==> src/rtl/avalon_bus_arbiter.sv <==
// -----------------------------------------------------------------------------
// avalon_bus_arbiter
//
// Two-master, one-slave Avalon-MM arbiter. The CPU data-access port (master 0)
// and instruction-fetch port (master 1) share the single RAM slave. Transfers
// are serialised one per grant. Each grant is followed by at least one IDLE
// cycle. The non-owning master is always held in waitrequest.
//
// Parameters:
//   ADDR_W  address width
//   DATA_W  data width (byteenable width is DATA_W/8)
//
// Ports:
//   clk, reset                 rising-edge clock, asynchronous active-high reset
//   m0_* / m1_*                Avalon-MM slave-side ports facing the two masters
//                              (address, read, write, writedata, byteenable in;
//                              waitrequest, readdata out)
//   s_*                        Avalon-MM master-side port facing the RAM slave
//   busy                       high while a grant is held
//
// Build option:
//   ARB_ROUND_ROBIN_EN  when defined, ties in IDLE go to the master that was
//                       not granted last. When undefined, master 0 wins ties.
// -----------------------------------------------------------------------------
module avalon_bus_arbiter #(
    parameter int ADDR_W = 32,
    parameter int DATA_W = 32
) (
    input  logic                clk,
    input  logic                reset,

    input  logic [ADDR_W-1:0]   m0_address,
    input  logic                m0_read,
    input  logic                m0_write,
    input  logic [DATA_W-1:0]   m0_writedata,
    input  logic [DATA_W/8-1:0] m0_byteenable,
    output logic                m0_waitrequest,
    output logic [DATA_W-1:0]   m0_readdata,

    input  logic [ADDR_W-1:0]   m1_address,
    input  logic                m1_read,
    input  logic                m1_write,
    input  logic [DATA_W-1:0]   m1_writedata,
    input  logic [DATA_W/8-1:0] m1_byteenable,
    output logic                m1_waitrequest,
    output logic [DATA_W-1:0]   m1_readdata,

    output logic [ADDR_W-1:0]   s_address,
    output logic                s_read,
    output logic                s_write,
    output logic [DATA_W-1:0]   s_writedata,
    output logic [DATA_W/8-1:0] s_byteenable,
    input  logic                s_waitrequest,
    input  logic [DATA_W-1:0]   s_readdata,

    output logic                busy
);

    typedef enum logic [1:0] {
        IDLE   = 2'b00,
        GRANT0 = 2'b01,
        GRANT1 = 2'b10
    } state_t;

    state_t state;
    state_t state_nxt;

    // Master index of the most recent completed transfer. Reset to 1 so that
    // master 0 wins the first tie under round-robin.
    logic   last_grant;
    logic   last_grant_nxt;

    logic   req0;
    logic   req1;
    logic   pick1;

    assign req0 = m0_read | m0_write;
    assign req1 = m1_read | m1_write;

    // Read data is broadcast. Only the owning master in its completion cycle
    // treats it as valid.
    assign m0_readdata = s_readdata;
    assign m1_readdata = s_readdata;

    assign busy = (state == GRANT0) || (state == GRANT1);

    // Arbitration decision used when leaving IDLE. pick1 = 1 grants master 1.
    always_comb begin
        pick1 = 1'b0;
`ifdef ARB_ROUND_ROBIN_EN
        if (req0 && req1) begin
            pick1 = ~last_grant;
        end else begin
            pick1 = req1 & ~req0;
        end
`else
        pick1 = req1 & ~req0;
`endif
    end

    always_ff @(posedge clk or posedge reset) begin
        if (reset) begin
            state      <= IDLE;
            last_grant <= 1'b1;
        end else begin
            state      <= state_nxt;
            last_grant <= last_grant_nxt;
        end
    end

    // Next-state logic and combinational slave mux. Outside a grant, every
    // slave-facing output is driven to zero and both masters are stalled. A
    // master asserting read and write together is treated as a write.
    always_comb begin
        state_nxt      = state;
        last_grant_nxt = last_grant;
        s_address      = '0;
        s_read         = 1'b0;
        s_write        = 1'b0;
        s_writedata    = '0;
        s_byteenable   = '0;
        m0_waitrequest = 1'b1;
        m1_waitrequest = 1'b1;

        case (state)
            IDLE: begin
                if (req0 || req1) begin
                    state_nxt = pick1 ? GRANT1 : GRANT0;
                end
            end

            GRANT0: begin
                if (req0) begin
                    s_address      = m0_address;
                    s_write        = m0_write;
                    s_read         = m0_read & ~m0_write;
                    s_writedata    = m0_writedata;
                    s_byteenable   = m0_byteenable;
                    m0_waitrequest = s_waitrequest;
                    if (!s_waitrequest) begin
                        state_nxt      = IDLE;
                        last_grant_nxt = 1'b0;
                    end
                end else begin
                    // Request withdrawn mid-grant: release without a strobe.
                    state_nxt = IDLE;
                end
            end

            GRANT1: begin
                if (req1) begin
                    s_address      = m1_address;
                    s_write        = m1_write;
                    s_read         = m1_read & ~m1_write;
                    s_writedata    = m1_writedata;
                    s_byteenable   = m1_byteenable;
                    m1_waitrequest = s_waitrequest;
                    if (!s_waitrequest) begin
                        state_nxt      = IDLE;
                        last_grant_nxt = 1'b1;
                    end
                end else begin
                    state_nxt = IDLE;
                end
            end

            default: begin
                state_nxt = IDLE;
            end
        endcase
    end

endmodule

==> config.mk <==
export PLATFORM = asap7
export DESIGN_NAME = avalon_bus_arbiter
export DESIGN_NICKNAME = d
export VERILOG_FILES = /design/src/rtl/avalon_bus_arbiter.sv
export SDC_FILE = /design/constraint.sdc
export NUM_CORES = 1
export LEC_CHECK = 0
export BUFFER_PORTS_ARGS = -buffer_cell BUFx2_ASAP7_75t_R
export CAP_MARGIN = 30
export CORE_MARGIN = 1.2
export CORE_UTILIZATION = 30
export CORNER = WC
export DETAILED_ROUTE_END_ITERATION = 8
export PLACE_DENSITY = 0.88
export REMOVE_ABC_BUFFERS = 1
export SYNTH_ARGS = -nofsm -noshare
export SYNTH_HDL_FRONTEND = slang
export SYNTH_SLANG_ARGS = --single-unit
==> constraint.sdc <==
# times in ps, capacitances in fF
create_clock -name clk -period 340 [get_ports clk]
set_input_delay 17 -clock clk [delete_from_list [all_inputs] [get_ports clk]]
set_output_delay 17 -clock clk [all_outputs]
set_load 0.5 [all_outputs]
After elaboration in Yosys (flattened, before gate mapping) --
Cells that the tools add are included.
Storage, ports and cells: word-level logic and storage cells 40, flip-flop bits (word level) 2
Cells by class: equality and inequality tests 3, reduce and logical (&&, ||, !) cells 3, muxes and demuxes 25, bitwise operators 8
Operator list (number):
- 32-bit two-way mux | 4
- 32-bit one-hot mux with 2 select lines | 2
- 2-bit two-way mux | 5
- 1-bit two-way mux | 8
- 4-bit two-way mux | 2
- 4-bit one-hot mux with 2 select lines | 1
- 2-bit one-hot mux with 3 select lines | 1
- 1-bit one-hot mux with 2 select lines | 2
- 1-bit bitwise AND | 3
- 1-bit NOT | 3
- 2-bit by 1-bit == test with 1-bit output (second input constant) | 1
- 2-bit == test (second input constant) | 1
- 2-bit logical NOT | 1
- 1-bit logical OR | 2
- 2-bit inequality test (second input constant) | 1
- 1-bit OR | 2

Logic depth before layout (Yosys ltp) --
Gate-level depths: netlist of the first run.
depth after elaboration 6, mapped depth 6, gate-level depth less buffers 3

Worst setup path before layout of the first run --
Ideal clock, no wire load.
path type reg2out, start point register state[0], end point output s_byteenable[0], data required time 323.0 ps, path slack 28.3 ps, path buffers 3, cell stages (with the launch flop) 7, arrival time 294.7 ps, path through DFFASRHQNx1 > OA21x2 > AND2x4 > BUFx12f > BUFx12f > AO32x1 > BUFx3
On the way: cells in the longest elaborated chain, start to end 2, elaborated cells between the ends (all ways) 3
Ends and longest elaborated chain:
- start: declaration | line 65 | state_t state;
- start signal: assignment | line 106 | state <= state_nxt;
- 2-bit == test or 2-bit by 1-bit == test with 1-bit output (tied branches) | line 125 | case (state)
- 4-bit one-hot mux with 2 select lines (*) | line 125
- end: declaration | line 52 | output logic [DATA_W/8-1:0] s_byteenable,
Mark *: on every way between the ends. The rest lies on a longest branch, timed or not.

Worst setup path in the final report of the first run --
start point register state[0], end point output s_address[3]
On the way: cells in the longest elaborated chain, start to end 2, elaborated cells between the ends (all ways) 3
Ends and longest elaborated chain:
- 2-bit == test or 2-bit by 1-bit == test with 1-bit output (tied branches) | line 125
- 32-bit one-hot mux with 2 select lines (*) | line 125
- end: declaration | line 48 | output logic [ADDR_W-1:0] s_address,
Marks and branches as above.

==> results of run 1 <==
## cell families after synthesis
logic type | share of synthesized area, %
other | 0.197
AOI/OAI and AO/OA | 38.8
buffers and inverters | 53.9
DFF | 3.41
and+or+nand+nor | 3.74
## area by class of cell
cell class	count	area (um2)	area share [%]
clock buffer	3	0.219	0.668
inverter	7	0.408	1.25
multi-input combinational	91	10.9	33.5
sequential	2	0.758	2.32
tap	62	1.81	5.52
tie	2	0.0875	0.267
timing repair buffer	227	18.4	56.3
timing repair inverter	1	0.0875	0.267
## per-stage QoR
stage               TNS (ps)  hold WS (ps)  total power (uW)
floorplan              -3819         -2.16              36.6
global route            -953          12.5               123
detailed placement      -225          24.8              87.6
finish                  -341          13.0               118
CTS                     -295          11.5               116
global placement       -5.48          24.7              86.7
## final timing paths
| path | start | endpoint | slack [ps] | depth (start not counted) |
|---|---|---|---|---|
| max in group asynchronous | reset | state[0] | 297 | 4 |
| max | state[0] | s_address[3] | -10 | 4 |
| min in group asynchronous | reset | state[1] | 26 | 4 |
| max reg2reg | state[1] | state[1] | 74 | 4 |
| min | s_waitrequest | state[0] | 13 | 2 |
| min reg2reg | state[0] | state[1] | 145 | 2 |
## cells in the final DEF, fill, tap and decap left out, drive strengths merged
cell       instances
OR2                1
AO33               1
TIEHI              2
OA21               5
INV                8
AND3               1
NAND2              1
BUF              230
AO22               1
AND2              12
NAND3              1
DFFASRHQN          2
AO32              68
## timing repair
| action | CTS | global route |
|---|---|---|
| setup buffers | 3 | 1 |
| resized for setup | 74 | 19 |
| endpoints found under the setup margin | 70 | 70 |
| endpoints found under the hold margin | 2 | 0 |
| hold buffers | 2 | 0 |
| pin swaps | 21 | 16 |
| cloned | 11 | 0 |
## power breakdown
group,internal [uW],switching [uW]
sequential,4.76,0.470
combinational,65.2,37.1
clock,6.85,3.09
total,76.8,40.7
## layer usage
| layer | wire, um | up-vias |
|---|---|---|
| M1 | - | 974 |
| M5 | 168 | 39 |
| M7 | 10 | - |
| M2 | 407 | 1368 |
| M4 | 304 | 205 |
| M6 | 48 | 6 |
| M3 | 422 | 381 |
==> results.md, run 1 <==
* Area contributors post-synth: BUFx2 (47%), AO32x1 (36%), BUFx3 (3.5%)
* Slew Viols, Final at 0
* F_max at 2.86 GHz
* Crit path DAT at about 330 ps
* Ant. Diodes at 0
* Worst Tran Pin Value at 59.6 ps
* Pwr/cell area at 3600 nW/um2
* Seq cells post-synth at 2
* Buf/Inv on CP at 1
* Vias per std cell at approximately 7.5
* GRT Total Usage at 12.6%
* Starting DRT DRC Count at 90
* Worst min path class: in -> reg
* DRC at 0
* Post-Route WL at roughly 1400 um
* Maximum fanout along the worst path at 9
* Post-placement cell count at between 300 and 400
* Largest stage delay, worst path at between 90 and 100 ps
* Gr busiest metal: M2
* Fin crit share at 103%
* CP required at 323 ps
* Pin count of the biggest net entering global routing at 36
* CP cell instances: OA21x2 -> AND2x4 -> AO32x1 -> BUFx3
* Max_cap viols at 0
* Root Driver: BUFx2
* DP Area at 28.7 um2
* Worst vdd ir at 1.00 mV
* Dpl ws at -7.96 ps
* Yosys top cell area share at 46.6%
* GRT M4 Usage at a little over an eighth
* PortBufs at 215
* Startpoint types: flip-flop
* Overflow after GRT at 0
* Worst-path clk slew at 11 ps
* Vias in the first global route at 2877
* P&R area growth vs syn at 47.3%
* Clk_skew at 1.69 ps
* First-pass GRT wire length at 1830 um
* WS Path Type: reg -> out
* Ys flop type: DFFASRHQNx1
* Fin. Hold Viols at 0
* Top cell family by delay on the critical path: compound AO/OA/AOI/OAI gates
* Outcome: finished with violations
* RSZ-0062 raised after global routing: true
* Clk buf depth at 2
* Failing checks: negative setup slack
* Core area at 71.4 um2
* Finished Core Util at 45.8%
* Pleak at 0.487 uW
* Count leader, synth: BUFx2
* Total vias in the final route at 2973
* Mapped Cells at between 200 and 250
* Crit end category: output pin
* Seq/Total Area, Yosys at 3.41%
* Max_slew headroom at roughly four fifths
* Nets at 510
* Layout fillers at between 300 and 400
* Synth Area per Inst at around 0.091 um2
* Finished Cell Area at 32.7 um2
* Post-Layout Cell Count at between 300 and 400
* Min Tclk post-route at around 350 ps
* Worst Slack Setup Final at -10.3 ps
* CTS H-tree depth at 1
* Biggest regs: state (2)
* Site Rows at 31
* Average wire per standard cell at 3.45 um
* CTS buffer count at 3
* Final setup fails at a little under 60
* CTS tree: built
* Post-synthesis instance area at around 22 um2
* Ports at 312
* Worst skew pair latency at 48 ps
* Slowest-stage cell, CP: DFFASRHQNx1
* Share of layout cells above drive strength 1 at 75.7%
* Die Ht at 11.0 um
* GR Util M2 at 22.2%
* Die W at about 11 um
* Initial Util at 31.1%
* CTS sink count at 2
* Largest Register: state
* Post-DP HPWL at 1020 um
* Number of flip-flops in the largest register at 2
* Leading area contributor after synthesis: BUFx2
* Pre-antenna DRT Iters at 4
* Commonest cells post-synth: BUFx2 (142), AO32x1 (68), BUFx3 (9)
* Yosys Warn Count at 1
* Routability Congestion at roughly 0.6
* Async set-reset flop share out of synthesis at 100%
* Die area at 121 um2
* Antenna viol nets, final at 0
* Count of cell types in the netlist at 16
* M3 GRT Util at approximately 17%
Note: power is estimated with default switching activity, not from simulation.
==> inputs of run 2 (changes only) <==
ABC_AREA = 1   (was not set)
CORE_UTILIZATION = 40   (was 30)
PLACE_DENSITY = 0.91   (was 0.88)
clock period = 420 ps   (was 340 ps; I/O delays follow)
==> run 2 against run 1 <==
Net effect:
- the run now ends clean
- largest cell class is now multi-input gates
- power grew 0.66%
- global-route usage down 0.72 points
- final cell count up 38%
- count of clock-buffer cells in the layout did not move
- design area is 57% higher
==> results.md, run 2 <==
* Outcome: finished clean
* Pre-antenna DRT Iters at 3
* WS Path Type: reg -> out
* Layout fillers at approximately 450
* Startpoint types: flip-flop
* Switching Share at 49.9%
* CP Depth at 6
* Largest Register: state
* Largest stage delay, worst path at 112 ps
* Ant. Diodes at 0
* P&R area growth vs syn at 35.8%
* Antenna viol nets, final at 0
* Yosys top cell area share at 57.5%
* Count of cell types in the netlist at 18
* F_max at 2.46 GHz
* Post-synthesis instance area at between 30 and 40 um2
* Dpl ws at ~56 ps
* Max_cap viols at 0
* Internal power at between 50 and 60 uW
* Ys flop type: DFFASRHQNx1
* Sw Pwr at 59.2 uW
* Seq cells post-synth at 2
* RSZ-0062 raised after global routing: false
* Post-Route WL at between 1500 and 2000 um
* Die area at roughly 150 um2
* Pleak at 0.537 uW
* Post-DP HPWL at around 1400 um
* Top cell family by delay on the critical path: buffers and inverters
* Vias in the first global route at 3805
* Worst min path class: in -> async
* Max_slew headroom at between 50% and 60%
* Fin crit share at 96.8%
* Crit path DAT at 386 ps
* Count leader, synth: NAND3x1
* Worst Slack Setup Final at 13.5 ps
* WL M2 at 419 um
* First-pass GRT wire length at 2170 um
* DRC at 0
* Ports at 312
* Site Rows at 35
* Worst-path clk slew at 12 ps
* Pin count of the biggest net entering global routing at 42
* Worst Tran Pin Value at 136 ps
* Area contributors post-synth: NAND3x1 (57%), NAND2x1 (17%), BUFx2 (16%)
* Commonest non-fill, non-tap cell in the layout: BUFx2
* Maximum fanout along the worst path at 27
* Routability Congestion at 0.592
* Overflow after GRT at 0
* Mapped Cells at 325
* GRT Total Usage at 11.9%
* CTS tree: built
* Die Ht at 12.1 um
* Pwr/cell area at 2300 nW/um2
* Starting DRT DRC Count at 40
* Worst vdd ir at ~0.86 mV
* Async set-reset flop share out of synthesis at 100%
* Yosys Warn Count at 1
* Synth Area per Inst at 0.117 um2
* Final hold slack at 4.54 ps
* Core area at between 90 and 100 um2
* M3 wire length at 497 um
* Biggest regs: state (2)
* M4 wire length at 362 um
* Number of flip-flops in the largest register at 2
* Seq/Total Area, Yosys at about 2%
* Fin. Hold Viols at 0
* CTS H-tree depth at 1
* PortBufs at 215
* Crit end category: output pin
* Total vias in the final route at between 3000 and 4000
* Buf/Inv on CP at 3
* Clk buf depth at 2
* Commonest cells after routing, fill and taps aside: BUFx2 (228), NAND3x1 (136), NAND2x1 (73)
* Clk_skew at 1.91 ps
* Clock power share at 6.7%
* CP required at 399 ps
* Worst skew pair latency at 48 ps
* Vias per std cell at ~6.6
* Combinational Power Share at 89.7%
* Nets at 653
* Final setup fails at 0
* Root Driver: BUFx2
* CP cell instances: INVx2 -> NOR2x2 -> BUFx6f -> NAND3x1 -> NAND2x1 -> BUFx2
* Uppermost layer routed: M7
* Initial Util at 41.5%
* CTS buffer count at 3
* Slowest-stage cell, CP: DFFASRHQNx1
* R2r worst-path depth at 4
* Commonest cells post-synth: NAND3x1 (136), BUFx2 (82), NAND2x1 (73)
* Leading area contributor after synthesis: NAND3x1
* Min Tclk post-route at 407 ps
* Share of layout cells above drive strength 1 at a little over half
* Average wire per standard cell at 2.79 um
* Die W at approximately 12 um
* Slew Viols, Final at 0
* Sequential Power Share at 3.6%
* CTS sink count at 2
[run 2: path summary, 6_finish.rpt]
kind / from / to / slack [ps]
setup reg to reg: state[1] / state[1] / 132
max in group asynchronous: reset / state[1] / 399
setup / recovery: state[1] / s_address[27] / 13
hold / removal: reset / state[0] / 5
min in group clk: s_waitrequest / state[0] / 19
hold reg to reg: state[0] / state[0] / 144
[run 2: final cells by class]
cell class | count | area [um2] | area share (%)
multi-input combinational | 221 | 29.5 | 57.3
timing repair buffer | 239 | 18.4 | 35.7
tap | 70 | 2.04 | 3.96
sequential | 2 | 0.758 | 1.47
inverter | 9 | 0.510 | 0.990
clock buffer | 3 | 0.219 | 0.424
tie | 2 | 0.0875 | 0.170
[run 2: worst reg2reg max path: cells and delay by family (launching register included)]
family / cells / stage delay, ps
compound gates: 1 / 19
buf+inv: 1 / 51
flops: 1 / 112
simple gates: 2 / 72
[run 2: cell families after synthesis]
family | share of synthesized area, %
buf+inv | 20.1
compound gates | 1.35
simple gates | 76.5
other cells | 0.115
flops | 2.00
[run 2: through the flow]
stage	instances	TNS [ps]	power [uW]	area (um2)	utilization, %
floorplan	234	-6887	62.8	30.8	-
global placement	538	0	108	50.8	55.6
detailed placement	538	0	110	50.8	55.6
CTS	542	0	118	51.1	55.9
global route	546	0	124	51.5	56.4
finish	546	0	119	51.5	56.4
[run 2: metal layers]
metal	track usage, %	vias to the layer above
M4	13.9	204
M1	-	1317
M3	16.9	346
M5	6.78	35
M2	19.7	1700
M7	0.543	-
M6	4.42	18
[run 2: power by group through the flow]
stage | Sequential (uW) | Combinational [uW] | Clock (uW)
5_1_grt | 4.32 | 112 | 8.54
3_5_place_dp | 4.32 | 105 | 0
6_report | 4.29 | 106 | 7.97
3_3_place_gp | 4.31 | 104 | 0
2_1_floorplan | 4.58 | 58.2 | 0
4_1_cts | 4.29 | 106 | 7.96
[run 2: repair_timing]
action / 4_1_cts / 5_1_grt
setup buffers: 0 / 4
hold endpoints to repair: 2 / 0
endpoints found under the setup margin: 0 / 55
hold buffers: 1 / 0
resized for setup: 0 / 4
==> inputs of run 3 (changes only) <==
--- a/config.mk
+++ b/config.mk
@@ -7,6 +7,6 @@
 export LEC_CHECK = 0
 export ABC_AREA = 1
-export BUFFER_PORTS_ARGS = -buffer_cell BUFx2_ASAP7_75t_R
-export CAP_MARGIN = 30
+export BUFFER_PORTS_ARGS = -buffer_cell BUFx4_ASAP7_75t_R
+export CAP_MARGIN = 20
 export CORE_MARGIN = 1.2
 export CORE_UTILIZATION = 40
==> constraint.sdc (replaced) <==
# times in ps, capacitances in fF
create_clock -name clk -period 420 [get_ports clk]
set_input_delay 63 -clock clk [delete_from_list [all_inputs] [get_ports clk]]
set_output_delay 63 -clock clk [all_outputs]
set_load 0.5 [all_outputs]
==> run 3 against run 2 <==
Net effect:
- the flow now finishes with violations (negative setup slack)
- die area stayed put
- routed wire length is 14% higher
- utilization is 16 points higher
- fmax is 7.1% lower
- first-iteration DRC count is 50% higher
- register-to-register slack worse by 44 ps
- final cell count is 3.5% higher
- non-clock buffer count is 19 higher
- worst hold slack better by 28 ps
- sequential cell count stayed put
==> results.md, run 3 (synthesized netlist as in run 2, its figures left out) <==
* Outcome: finished with violations
* Failing checks: negative setup slack
* Commonest non-fill, non-tap cell in the layout: BUFx4
* Worst-path clk slew at 11 ps
* Layout fillers at 361
* Nets at ~670
* Vias in the first global route at 3909
* Finished Core Util at a little over 70%
* Max_cap viols at 0
* Number of flip-flops in the largest register at 2
* Site Rows at 35
* P&R area growth vs syn at 73.5%
* Final setup fails at 67
* Post-Route WL at 1740 um
* Slew Viols, Final at 0
* Pin count of the biggest net entering global routing at 20
* PortBufs at ~220
* Worst Slack Setup Final at -17.4 ps
* Total vias in the final route at between 3000 and 4000
* Root Driver: BUFx2
* Ports at around 310
* WS Path Type: reg -> out
* Vias per std cell at ~6.7
* Maximum fanout along the worst path at 4
* Die Ht at around 12 um
* CTS H-tree depth at 1
* Antenna viol nets, final at 0
* Min Tclk post-route at 437 ps
* Largest Register: state
* Final Power at 169 uW
* Crit path DAT at 374 ps
* Initial Util at 41.5%
* Core area at ~91 um2
* GRT Total Usage at 13.1%
* Overflow after GRT at 0
* CTS tree: built
* Startpoint types: flip-flop
* Commonest cells after routing, fill and taps aside: BUFx4 (186), NAND3x1 (114), NAND2x1 (73)
* DRC at 0
* Worst vdd ir at 0.915 mV
* Max_slew headroom at about 62%
* RSZ-0062 raised after global routing: true
* Starting DRT DRC Count at 60
* Final hold slack at 32.5 ps
* Worst min path class: in -> async
* Die W at 12.1 um
* Setup TNS at -594 ps
* Die area at 147 um2
* Pre-antenna DRT Iters at 3
* Post-DP HPWL at 1400 um
* Pleak at 0.922 uW
* Share of layout cells above drive strength 1 at 59.0%
* Fin. Hold Viols at 0
* Post-Layout Cell Count at between 500 and 600
* Pwr/cell area at 2570 nW/um2
* Clk_skew at 1.63 ps
* Fin crit share at 104%
* First-pass GRT wire length at 2360 um
* Worst Tran Pin Value at between 100 and 150 ps
* Setup crit start: state[1]
* Worst skew pair latency at 47 ps
* Post-placement cell count at 541
* Clk buf depth at 2
* Biggest regs: state (2)
* Average wire per standard cell at 3.08 um
* Ant. Diodes at 0
* Crit end category: output pin
* CTS sink count at 2
* Routability Congestion at 0.608
* Reg2Reg Launch Point: state[1]
* F_max at 2.29 GHz
* CP required at 357 ps
* CTS buffer count at 3
## run 3: critical path: stages, from the launching register on
cell and delay [ps]:
DFFASRHQNx1 103, BUFx3 43, NOR2x2 26, BUFx6f 37, BUFx6f 28, INVx5 11, OR3x1 47, BUFx4f 30
## run 3: metrics by stage
| step | setup slack [ps] | instance area [um2] |
|---|---|---|
| floorplan | -232 | 30.8 |
| global placement | 27.7 | 57.4 |
| detailed placement | 22.5 | 57.4 |
| CTS | -9.47 | 62.2 |
| global route | -26.5 | 65.8 |
| finish | -17.4 | 65.8 |
## run 3: layer usage
layer  global-route usage [%]  vias up  wire [um]
M1                          -     1336          -
M2                       20.7     1828        451
M3                       19.9      370        623
M4                       15.1      206        402
M5                       7.64       39        192
M6                       4.42       20         60
M7                      0.543        -          9
## run 3: final cells by class
| type | count | area (um2) | area share [%] |
|---|---|---|---|
| multi-input combinational | 221 | 32.4 | 49.2 |
| timing repair buffer | 258 | 29.7 | 45.2 |
| tap | 70 | 2.04 | 3.10 |
| sequential | 2 | 0.758 | 1.15 |
| inverter | 9 | 0.569 | 0.864 |
| clock buffer | 3 | 0.219 | 0.332 |
| tie | 2 | 0.0875 | 0.133 |
## run 3: repair_timing
| action | 4_1_cts | 5_1_grt |
|---|---|---|
| pin swaps | 24 | 17 |
| setup buffers | 10 | 0 |
| endpoints found under the setup margin | 68 | 71 |
| hold buffers | 0 | 0 |
| resized for setup | 66 | 44 |
| gates cloned | 9 | 2 |
## run 3: worst paths after layout
check	slack (ps)	cells past startpoint	endpoint
worst max register to register	88	7	state[1]
max in group asynchronous	372	2	state[1]
worst min register to register	144	2	state[0]
min in group clk	70	2	state[0]
worst max-delay path	-17	7	m1_waitrequest
worst min-delay path	32	2	state[0]
## run 3: power by group
part	internal (uW)	switching [uW]	total, uW
Combinational	88.2	68.2	157
Clock	5.55	2.25	7.80
Sequential	3.89	0.325	4.22
Total	97.6	70.7	169
